### src/rtl/bpred_pkg.sv
// Shared helpers for the fetch-stage branch predictor: counter encodings,
// saturating counter arithmetic and PC index/tag extraction.
package bpred_pkg;

    localparam int unsigned MAX_W = 64;

    typedef logic [MAX_W-1:0] word_t;

    // Weakly-taken encoding: only the MSB set
    function automatic word_t cnt_weak_t(input int unsigned w);
        return word_t'(1) << (w - 1);
    endfunction

    function automatic word_t cnt_weak_nt(input int unsigned w);
        return cnt_weak_t(w) - word_t'(1);
    endfunction

    function automatic word_t cnt_max(input int unsigned w);
        return (word_t'(1) << w) - word_t'(1);
    endfunction

    function automatic word_t cnt_inc(input word_t c, input int unsigned w);
        return (c >= cnt_max(w)) ? cnt_max(w) : c + word_t'(1);
    endfunction

    function automatic word_t cnt_dec(input word_t c);
        return (c == word_t'(0)) ? c : c - word_t'(1);
    endfunction

    // Word-aligned index: pc[idx_w+1:2]
    function automatic word_t pc_idx(input word_t pc, input int unsigned idx_w);
        return (pc >> 2) & ((word_t'(1) << idx_w) - word_t'(1));
    endfunction

    function automatic word_t pc_tag(input word_t pc, input int unsigned idx_w);
        return pc >> (idx_w + 2);
    endfunction

endpackage

### src/rtl/bpred_fetch_unit_if.sv
// Fetch-unit bus: stall/redirect and branch resolution from EX in,
// fetch PC, prediction and perf counters out.
interface bpred_fetch_unit_if #(
    parameter int unsigned XLEN   = 32,
    parameter int unsigned PERF_W = 32
);
    logic              stall_i;
    logic              redirect_i;
    logic [XLEN-1:0]   redirect_pc_i;
    logic              upd_valid_i;
    logic [XLEN-1:0]   upd_pc_i;
    logic              upd_taken_i;
    logic [XLEN-1:0]   upd_target_i;
    logic [XLEN-1:0]   pc_o;
    logic              pred_taken_o;
    logic [XLEN-1:0]   pred_target_o;
    logic [PERF_W-1:0] hit_cnt_o;
    logic [PERF_W-1:0] mispred_cnt_o;

    modport master (
        output stall_i, redirect_i, redirect_pc_i,
        output upd_valid_i, upd_pc_i, upd_taken_i, upd_target_i,
        input  pc_o, pred_taken_o, pred_target_o, hit_cnt_o, mispred_cnt_o
    );

    modport slave (
        input  stall_i, redirect_i, redirect_pc_i,
        input  upd_valid_i, upd_pc_i, upd_taken_i, upd_target_i,
        output pc_o, pred_taken_o, pred_target_o, hit_cnt_o, mispred_cnt_o
    );
endinterface

### src/rtl/btb_array.sv
// Direct-mapped branch target buffer: combinational lookup port and a
// read-modify-write update port driven by EX resolution.
module btb_array
    import bpred_pkg::*;
#(
    parameter int unsigned XLEN    = 32,
    parameter int unsigned ENTRIES = 16,
    parameter int unsigned CNT_W   = 2
) (
    input  logic             clk,
    input  logic             rst_n,
    input  logic [XLEN-1:0]  rd_pc,
    output logic             rd_hit_c,
    output logic [CNT_W-1:0] rd_cnt_c,
    output logic [XLEN-1:0]  rd_target_c,
    input  logic             wr_en,
    input  logic [XLEN-1:0]  wr_pc,
    input  logic             wr_taken,
    input  logic [XLEN-1:0]  wr_target
);
    localparam int unsigned IDX_W = $clog2(ENTRIES);
    localparam int unsigned TAG_W = XLEN - IDX_W - 2;

    logic             valid_q  [ENTRIES];
    logic [TAG_W-1:0] tag_q    [ENTRIES];
    logic [XLEN-1:0]  target_q [ENTRIES];
    logic [CNT_W-1:0] cnt_q    [ENTRIES];

    logic [IDX_W-1:0] rd_idx, wr_idx;
    logic [TAG_W-1:0] rd_tag, wr_tag;
    logic             wr_hit_c;

    assign rd_idx = IDX_W'(pc_idx(word_t'(rd_pc), IDX_W));
    assign rd_tag = TAG_W'(pc_tag(word_t'(rd_pc), IDX_W));
    assign wr_idx = IDX_W'(pc_idx(word_t'(wr_pc), IDX_W));
    assign wr_tag = TAG_W'(pc_tag(word_t'(wr_pc), IDX_W));

    assign rd_hit_c    = valid_q[rd_idx] && (tag_q[rd_idx] == rd_tag);
    assign rd_cnt_c    = cnt_q[rd_idx];
    assign rd_target_c = target_q[rd_idx];
    assign wr_hit_c    = valid_q[wr_idx] && (tag_q[wr_idx] == wr_tag);

    // Hit trains the counter; a taken miss evicts whatever lives at the index
    always_ff @(posedge clk or negedge rst_n) begin
        if (!rst_n) begin
            for (int unsigned i = 0; i < ENTRIES; i++) begin
                valid_q[i]  <= 1'b0;
                tag_q[i]    <= '0;
                target_q[i] <= '0;
                cnt_q[i]    <= CNT_W'(cnt_weak_nt(CNT_W));
            end
        end else if (wr_en) begin
            if (wr_hit_c) begin
                if (wr_taken) begin
                    cnt_q[wr_idx]    <= CNT_W'(cnt_inc(word_t'(cnt_q[wr_idx]), CNT_W));
                    target_q[wr_idx] <= wr_target;
                end else begin
                    cnt_q[wr_idx] <= CNT_W'(cnt_dec(word_t'(cnt_q[wr_idx])));
                end
            end else if (wr_taken) begin
                valid_q[wr_idx]  <= 1'b1;
                tag_q[wr_idx]    <= wr_tag;
                target_q[wr_idx] <= wr_target;
                cnt_q[wr_idx]    <= CNT_W'(cnt_weak_t(CNT_W));
            end
        end
    end

endmodule

### src/rtl/bpred_fetch_unit.sv
// Fetch PC register with same-cycle BTB prediction, EX redirect and
// saturating hit/mispredict performance counters.
module bpred_fetch_unit
    import bpred_pkg::*;
#(
    parameter int unsigned     XLEN     = 32,
    parameter int unsigned     ENTRIES  = 16,
    parameter int unsigned     CNT_W    = 2,
    parameter logic [XLEN-1:0] RESET_PC = '0,
    parameter int unsigned     PERF_W   = 32
) (
    input logic               clk,
    input logic               rst_n,
    bpred_fetch_unit_if.slave bus
);
    logic [XLEN-1:0]   pc_q;
    logic [PERF_W-1:0] hit_q, mispred_q;
    logic              hit_c;
    logic [CNT_W-1:0]  cnt_c;
    logic [XLEN-1:0]   btb_target_c;
    logic              pred_taken_c;
    logic [XLEN-1:0]   pred_target_c;

    btb_array #(
        .XLEN    (XLEN),
        .ENTRIES (ENTRIES),
        .CNT_W   (CNT_W)
    ) u_btb (
        .clk         (clk),
        .rst_n       (rst_n),
        .rd_pc       (pc_q),
        .rd_hit_c    (hit_c),
        .rd_cnt_c    (cnt_c),
        .rd_target_c (btb_target_c),
        .wr_en       (bus.upd_valid_i),
        .wr_pc       (bus.upd_pc_i),
        .wr_taken    (bus.upd_taken_i),
        .wr_target   (bus.upd_target_i)
    );

    assign pred_taken_c  = hit_c && cnt_c[CNT_W-1];
    assign pred_target_c = pred_taken_c ? btb_target_c : pc_q + XLEN'(4);

    assign bus.pc_o          = pc_q;
    assign bus.pred_taken_o  = pred_taken_c;
    assign bus.pred_target_o = pred_target_c;
    assign bus.hit_cnt_o     = hit_q;
    assign bus.mispred_cnt_o = mispred_q;

    // Redirect wins over stall so a frozen front end still takes the fix-up
    always_ff @(posedge clk or negedge rst_n) begin
        if (!rst_n) begin
            pc_q <= RESET_PC;
        end else if (bus.redirect_i) begin
            pc_q <= bus.redirect_pc_i;
        end else if (!bus.stall_i) begin
            pc_q <= pred_target_c;
        end
    end

    always_ff @(posedge clk or negedge rst_n) begin
        if (!rst_n) begin
            hit_q     <= '0;
            mispred_q <= '0;
        end else begin
            if (hit_c && !bus.stall_i && !bus.redirect_i && (hit_q != '1)) begin
                hit_q <= hit_q + PERF_W'(1);
            end
            if (bus.redirect_i && (mispred_q != '1)) begin
                mispred_q <= mispred_q + PERF_W'(1);
            end
        end
    end

endmodule

### src/flat_wrapper.sv
// flat-port wrapper written by rule: the top's interface ports become plain ports
module bpred_fetch_unit_flat import bpred_pkg::*;
#(
    parameter int unsigned     XLEN     = 32,
    parameter int unsigned     ENTRIES  = 16,
    parameter int unsigned     CNT_W    = 2,
    parameter logic [XLEN-1:0] RESET_PC = '0,
    parameter int unsigned     PERF_W   = 32
)
  (clk, rst_n, bus_stall_i, bus_redirect_i, bus_redirect_pc_i, bus_upd_valid_i, bus_upd_pc_i, bus_upd_taken_i, bus_upd_target_i, bus_pc_o, bus_pred_taken_o, bus_pred_target_o, bus_hit_cnt_o, bus_mispred_cnt_o);
  bpred_fetch_unit_if #(.XLEN(XLEN), .PERF_W(PERF_W)) bus_i ();
  input logic clk;
  input logic rst_n;
  input wire logic [$bits(bus_i.stall_i)-1:0] bus_stall_i;
  input wire logic [$bits(bus_i.redirect_i)-1:0] bus_redirect_i;
  input wire logic [$bits(bus_i.redirect_pc_i)-1:0] bus_redirect_pc_i;
  input wire logic [$bits(bus_i.upd_valid_i)-1:0] bus_upd_valid_i;
  input wire logic [$bits(bus_i.upd_pc_i)-1:0] bus_upd_pc_i;
  input wire logic [$bits(bus_i.upd_taken_i)-1:0] bus_upd_taken_i;
  input wire logic [$bits(bus_i.upd_target_i)-1:0] bus_upd_target_i;
  output wire logic [$bits(bus_i.pc_o)-1:0] bus_pc_o;
  output wire logic [$bits(bus_i.pred_taken_o)-1:0] bus_pred_taken_o;
  output wire logic [$bits(bus_i.pred_target_o)-1:0] bus_pred_target_o;
  output wire logic [$bits(bus_i.hit_cnt_o)-1:0] bus_hit_cnt_o;
  output wire logic [$bits(bus_i.mispred_cnt_o)-1:0] bus_mispred_cnt_o;
  assign bus_i.stall_i = bus_stall_i;
  assign bus_i.redirect_i = bus_redirect_i;
  assign bus_i.redirect_pc_i = bus_redirect_pc_i;
  assign bus_i.upd_valid_i = bus_upd_valid_i;
  assign bus_i.upd_pc_i = bus_upd_pc_i;
  assign bus_i.upd_taken_i = bus_upd_taken_i;
  assign bus_i.upd_target_i = bus_upd_target_i;
  assign bus_pc_o = bus_i.pc_o;
  assign bus_pred_taken_o = bus_i.pred_taken_o;
  assign bus_pred_target_o = bus_i.pred_target_o;
  assign bus_hit_cnt_o = bus_i.hit_cnt_o;
  assign bus_mispred_cnt_o = bus_i.mispred_cnt_o;
  bpred_fetch_unit #(.XLEN(XLEN), .ENTRIES(ENTRIES), .CNT_W(CNT_W), .RESET_PC(RESET_PC), .PERF_W(PERF_W)) u_core (.clk(clk), .rst_n(rst_n), .bus(bus_i));
endmodule
### config.mk
export PLATFORM = ihp-sg13g2
export DESIGN_NAME = bpred_fetch_unit_flat
export DESIGN_NICKNAME = d
export VERILOG_FILES = /design/src/rtl/bpred_pkg.sv /design/src/rtl/bpred_fetch_unit_if.sv /design/src/rtl/btb_array.sv /design/src/rtl/bpred_fetch_unit.sv /design/src/flat_wrapper.sv
export SDC_FILE = /design/constraint.sdc
export NUM_CORES = 2
export LEC_CHECK = 0
export BUFFER_PORTS_ARGS = -buffer_cell sg13g2_buf_4
export CAP_MARGIN = 15
export CORE_MARGIN = 24
export CORE_UTILIZATION = 56
export CTS_BUF_LIST = sg13g2_buf_8
export CTS_CLUSTER_SIZE = 4
export DETAILED_ROUTE_END_ITERATION = 10
export PLACE_DENSITY = 0.84
export SYNTH_ARGS = -nofsm -noshare
export SYNTH_HDL_FRONTEND = slang
export SYNTH_SLANG_ARGS = --single-unit
### constraint.sdc
create_clock -name clk -period 2.7 [get_ports clk]
set_clock_uncertainty 0.1 [all_clocks]
set_input_delay 0.81 -clock clk [delete_from_list [all_inputs] [get_ports clk]]
set_output_delay 0.81 -clock clk [all_outputs]
set_load 0.01 [all_outputs]
Word level (Yosys, flattened, before mapping)
Index checks and enable logic that the tools add are counted.
{"block": "classes", "muxes": 41, "order_cmp": 4, "n_bitwise": 7, "eq_ne": 5, "n_reduce_logical": 15, "n_addsub": 5}
{"operator": "512-bit bitwise mux", "n": 1}
{"operator": "416-bit bitwise mux", "n": 1}
{"operator": "32-bit two-way mux", "n": 9}
{"operator": "26-bit binary-select mux with 4-bit select", "n": 2}
{"operator": "26-bit two-way mux", "n": 5}
{"operator": "32-bit binary-select mux with 4-bit select", "n": 1}
{"operator": "32-bit demux with 4-bit select", "n": 1}
{"operator": "26-bit demux with 4-bit select", "n": 1}
{"operator": "32-bit by 1-bit adder with 32-bit output (second input constant)", "n": 2}
{"operator": "32-bit bitwise mux", "n": 2}
{"operator": "32-bit inequality test (second input constant)", "n": 2}
{"operator": "26-bit equality test", "n": 2}
{"operator": "32-bit by 3-bit adder with 32-bit output (second input constant)", "n": 1}
{"operator": "16-bit OR", "n": 2}
{"operator": "16-bit bitwise AND", "n": 1}
{"operator": "2-bit binary-select mux with 4-bit select", "n": 2}
{"operator": "16-bit inverter", "n": 1}
{"operator": "2-bit two-way mux", "n": 7}
{"operator": "5-bit greater-or-equal comparator (second input constant)", "n": 2}
{"operator": "4-bit inverter with 5-bit output", "n": 2}
{"operator": "1-bit binary-select mux with 4-bit select", "n": 2}
{"operator": "2-bit demux with 4-bit select", "n": 1}
{"operator": "1-bit logical AND", "n": 8}
{"operator": "5-bit by 1-bit less-than comparator with 1-bit output (second input constant)", "n": 1}
{"operator": "other kinds (12)", "n": 18}
{"block": "totals", "in_bits": 102, "output_inout_bits": 129, "elab_cells": 144, "regBits": 1072}

Longest topological paths before layout
{"block": "logic_depth", "ltp_word": 10, "mapped_depth": 17, "mapped_depth_nobuf": 10}

Modules after synthesis
Synthesis repeated with hierarchy kept, for this count alone.
{"block": "unflattened", "cells_unflattened": 3926, "hier_area_um2": 100945.6}
{"mod": "btb_array", "area_each_um2": 90337.4, "instances": 1, "cells_per_inst": 3230}
{"mod": "bpred_fetch_unit", "area_each_um2": 10608.2, "instances": 1, "cells_per_inst": 696}

Least setup slack after synthesis
No wires, ideal clock.
{"block": "synth_path", "kind": "register to output", "startpoint": "register u_core.pc_q[3], in the netlist u_core.bus.pc_o[3]", "endpoint": "output port bus_pred_target_o[10]", "stages_incl_launch_ff": 15, "arrival_time_ns": 2.010, "required_ns": 1.790, "n_path_buf": 7, "slack_ns": -0.220, "path_cell_list": "dfrbpq_1 buf_8 buf_16 buf_8 mux4_1 mux4_1 xor2_1 nor4_1 nand4_1 or4_1 buf_4 buf_8 buf_8 buf_8 mux2_1"}
{"block": "synth_between", "elab_chain_cells": 8, "word_cells_on_any_way": 18, "classes_between": "1 x add/sub; 1 x eq/ne; 13 x mux; 1 x bitwise; 2 x reduce/logical"}
{"item": "from (decl)", "line_no": "bpred_fetch_unit.sv:16", "source": "logic [XLEN-1:0] pc_q;"}
{"item": "from (signal assigned)", "line_no": "bpred_fetch_unit.sv:55", "source": "pc_q <= bus.redirect_pc_i;"}
{"item": "from (signal assigned)", "line_no": "bpred_fetch_unit.sv:57", "source": "pc_q <= pred_target_c;"}
{"item": "4-bit inverter with 5-bit output (implied by the code)", "line_no": "btb_array.sv:38, btb_array.sv:39, btb_array.sv:40"}
{"item": "26-bit binary-select mux with 4-bit select", "line_no": "btb_array.sv:38", "source": "assign rd_hit_c = valid_q[rd_idx] && (tag_q[rd_idx] == rd_tag);"}
{"item": "26-bit two-way mux (implied by the code) (2 in series)", "line_no": "btb_array.sv:38"}
{"item": "26-bit equality test", "line_no": "btb_array.sv:38"}
{"item": "1-bit logical AND", "line_no": "btb_array.sv:38"}
{"item": "1-bit logical AND", "line_no": "bpred_fetch_unit.sv:41", "source": "assign pred_taken_c = hit_c && cnt_c[CNT_W-1];"}
{"item": "32-bit two-way mux (*)", "line_no": "bpred_fetch_unit.sv:42", "source": "assign pred_target_c = pred_taken_c ? btb_target_c : pc_q + XLEN'(4);"}
{"item": "to (decl)", "line_no": "flat_wrapper.sv:23", "source": "output wire logic [$bits(bus_i.pred_target_o)-1:0] bus_pred_target_o;"}
Every way passes the cells marked *; elsewhere a longest branch is shown, timed or not. The select of a mux whose other input is x is not followed.

Final worst setup path
{"block": "layout_path", "startpoint": "register u_core.pc_q[4], in the netlist u_core.bus.pc_o[4]", "endpoint": "output port bus_pred_target_o[1]"}
{"block": "layout_between", "elab_chain_cells": 8, "word_cells_on_any_way": 17, "classes_between": "1 x eq/ne; 13 x mux; 1 x bitwise; 2 x reduce/logical"}
{"item": "4-bit inverter with 5-bit output (implied by the code) (*)", "line_no": "btb_array.sv:38, btb_array.sv:39, btb_array.sv:40"}
{"item": "26-bit binary-select mux with 4-bit select", "line_no": "btb_array.sv:38"}
{"item": "26-bit two-way mux (implied by the code) (2 in series)", "line_no": "btb_array.sv:38"}
{"item": "26-bit equality test", "line_no": "btb_array.sv:38"}
{"item": "1-bit logical AND", "line_no": "btb_array.sv:38"}
{"item": "1-bit logical AND", "line_no": "bpred_fetch_unit.sv:41"}
{"item": "32-bit two-way mux (*)", "line_no": "bpred_fetch_unit.sv:42"}
Marks and branches as above.

==> reports/metrics.cfg <==
[status]
outcome=finished with violations
violations=fanout limit, setup timing

[critical_path]
worstPathArrival_ns=3.10
end_kind=output port
cp_num_buf_inv=8
slowest_delay_ns=0.25
reg2regPathDepth=22
rrSetupSlack_ns=-0.58
crit_path_cell_trace=buf_16 > buf_2 > and2_1 > buf_1 > nor2b_1 > buf_1 > nor4_1 > nor2_1 > a22oi_1 > nand4_1 > or4_1 > buf_8 > buf_16 > buf_16 > o21ai_1 > buf_4
critPathMaxFanout=8
critical_path.top_delay_family=simple AND/OR/NAND/NOR gates
path_class=reg -> out
r2r-start=u_core.bus.pc_o[4]
worst_ep_required_time_ns=1.79
start_kind=flop
rr_endpoint=u_core.bus.pc_o[11]
crit_path_frequent_cell=buf_16
cp_slowest_cell=or4_1

[sta]
fin_crit_ns=4.01
drv_fanout=1
setup_viol=695
hold_viol_final=0
fmax_ghz=0.250
tns_ns=-212.15
drv_slew=0
tightestPinTransition_ns=0.516
relSlewSlack=0.794
setup_ws_ns=-1.31
finalCritPeriodShare=1.48
rsz0062_at_grt=true

[finish]
layout.nets=5602
areaGrowthSynthToFinish_pct=25.5
multi_input_comb_area_um2=43400
seq_area_um2=52500
num-fill-cells=6014
n_antenna_cell=0
drive_gt1_frac=0.217
mostFrequentLayoutCells=mux2_1, dfrbpq_1, buf_1
final_common_cell=mux2_1
utilization=0.712

[run]
drv_cap=0

[grt]
grt_antenna_before_repair=0
grt_max_degree=17
grt_pass1_vias=43900
grt_pass1_wl_um=404000
gr-total-overflow=0
track_usage=0.160

[power]
p_per_area_nw_per_um2=410
ir_drop_mv=9.89
leakage_uw=4.66

[cts]
cts_tree=done
clockBufferDepth=4
clkTransAtPathRegs_ns=0.03
cts_inserted_buffers=349
clk_latency_ns=0.49
hold_buffers=0
htreeDepth=6
ctsRootBufferMaster=buf_8
numClockSinks=1072

[min_path]
min_path_cells=1
min_from=u_core.bus.mispred_cnt_o[13]
hold_path_class=reg -> reg
min_to=u_core.bus.mispred_cnt_o[13]

[detailed_routing]
wl_per_cell_um=56.0
viasPerCell=8.43
vias=46700
drt_wl_total_um=310000
drtPass1Iterations=5
drtIter0Drc=5443
drtAntennaViolNets=0
drc=0

[logic_synthesis]
syn_inst=3920
ys_ff_latch=1072
yosys-top-cells-area=dfrbpq_1, mux2_1, mux4_1
ys_seq_area_frac=0.519
synthesis.area_um2=101000
yosysTopAreaCellShare=0.519
yosys.area.top_type=dfrbpq_1
syn_avg_cell_area_um2=25.8
synthesis.nets=4022
ys_types=39
yosys_warnings=1

[placed_design]
port_buffers=228
dp_hpwl_um=180000
finalWeightedCongestion=0.565

[die]
die-area_um2=224000
initial_utilization=0.568
ios=231
die_h_um=473
tap_cells=0
core_area_um2=178000
row_count=111
die_x_um=473

[flip-flops by register name, summed over array words and instances (netlist names)]
signal	flops
u_core.u_btb.cnt_q	32
u_core.bus.mispred_cnt_o	32
u_core.u_btb.target_q	512
u_core.bus.pc_o	32
u_core.u_btb.tag_q	416
u_core.u_btb.valid_q	16
u_core.bus.hit_cnt_o	32
[metrics by stage]
stage	hold WS [ns]	power [uW]	setup WS (ns)	instances	area, um^2
after floorplan	0.189	31100	-0.165	3920	102000
after global placement	0.181	33900	-0.898	5049	113000
after detailed placement	0.189	34300	-1.34	5051	113000
after CTS	0.196	50300	-1.06	5522	126000
after global routing	0.216	52900	-1.45	5536	127000
final	0.201	52000	-1.31	5536	127000
[synthesized netlist by cell type]
| cell | number |
|---|---|
| nand3b_1 | 8 |
| nor3_1 | 52 |
| nand2b_1 | 41 |
| buf_16 | 5 |
| inv_2 | 2 |
| and4_2 | 2 |
| a21o_1 | 12 |
| buf_8 | 69 |
| and2_1 | 35 |
| and4_1 | 7 |
| nand2_1 | 76 |
| mux2_1 | 1102 |
| buf_1 | 272 |
| nand3_1 | 69 |
| xor2_1 | 42 |
| dfrbpq_1 | 1072 |
| or2_1 | 40 |
| nand2_2 | 5 |
| xnor2_1 | 107 |
| nor3_2 | 2 |
| or3_1 | 2 |
| and3_1 | 11 |
| nor2_2 | 2 |
| buf_4 | 69 |
| buf_2 | 48 |
| a21oi_1 | 33 |
| a22oi_1 | 41 |
| a221oi_1 | 31 |
| mux4_1 | 374 |
| nor4_1 | 15 |
| nor2b_1 | 30 |
| nand4_1 | 30 |
| o21ai_1 | 50 |
| nor2_1 | 85 |
| nor4_2 | 5 |
| or4_1 | 4 |
| nor2b_2 | 1 |
| inv_4 | 1 |
| inv_1 | 68 |
[logic make-up (layout without fill, tap and decap cells)]
logic type | Yosys count | after routing | synth area share
multiplexers | 1476 | 1476 | 0.339
buffers and inverters | 534 | 2150 | 0.0560
AO/OA/AOI/OAI | 167 | 167 | 0.0178
flip-flops | 1072 | 1072 | 0.519
AND/OR/NAND/NOR | 522 | 522 | 0.0472
XOR/XNOR | 149 | 149 | 0.0214
[layer usage]
layer	global-route usage	wire length [um]	vias up	share of wire
Metal5	0.000364	1910	-	0.0062
Metal4	0.0308	41400	159	0.13
Metal3	0.238	124000	4162	0.40
Metal2	0.389	143000	23400	0.46
Metal1	-	-	19000	-
[final cells by class]
cell class | count | share of cell area
clock buffer | 385 | 0.0715
sequential | 1072 | 0.414
timing repair buffer | 1692 | 0.170
clock inverter | 2 | 0.0000858
multi-input combinational | 2314 | 0.342
inverter | 71 | 0.00316
[power by group]
part	total [uW]	switching, uW	internal, uW
logic	9050	4160	4890
registers	26600	1430	25200
clock network	16400	5910	10400
total	52000	11500	40500
[timing repair]
action | 4_1_cts | 5_1_grt
setup endpoints to repair | 552 | 677
setup buffers | 91 | 44
cloned | 0 | 0
gates resized for setup | 269 | 106
pin swaps | 40 | 53
[worst max-delay path by stage]
stage	startpoint	endpoint	slack [ns]	depth (start not counted)
after floorplan	u_core.bus.pc_o[3]	bus_pred_target_o[10]	-0.17	14
final	u_core.bus.pc_o[4]	bus_pred_target_o[1]	-1.31	16
after detailed placement	bus_upd_pc_i[2]	u_core.u_btb.tag_q[149]	-1.34	16
after CTS	u_core.bus.pc_o[2]	bus_pred_target_o[1]	-1.06	16
after global placement	bus_upd_pc_i[2]	u_core.u_btb.tag_q[125]	-0.90	16
after global routing	u_core.bus.pc_o[4]	bus_pred_target_o[1]	-1.45	16
[worst reg2reg max path: stages, from the launching register on]
cell and delay [ns]:
dfrbpq_2 0.24, buf_16 0.11, buf_2 0.13, and2_1 0.20, buf_1 0.14, nor2b_1 0.13
buf_1 0.10, nor4_1 0.23, nor2_1 0.15, a22oi_1 0.14, nand4_1 0.17, buf_1 0.12
buf_2 0.09, nor4_2 0.09, buf_2 0.15, buf_2 0.10, buf_8 0.08, buf_8 0.07
buf_8 0.08, buf_8 0.08, nand3b_1 0.10, and2_1 0.11, o21ai_1 0.19
No activity file was read; power rests on OpenSTA's default activity.
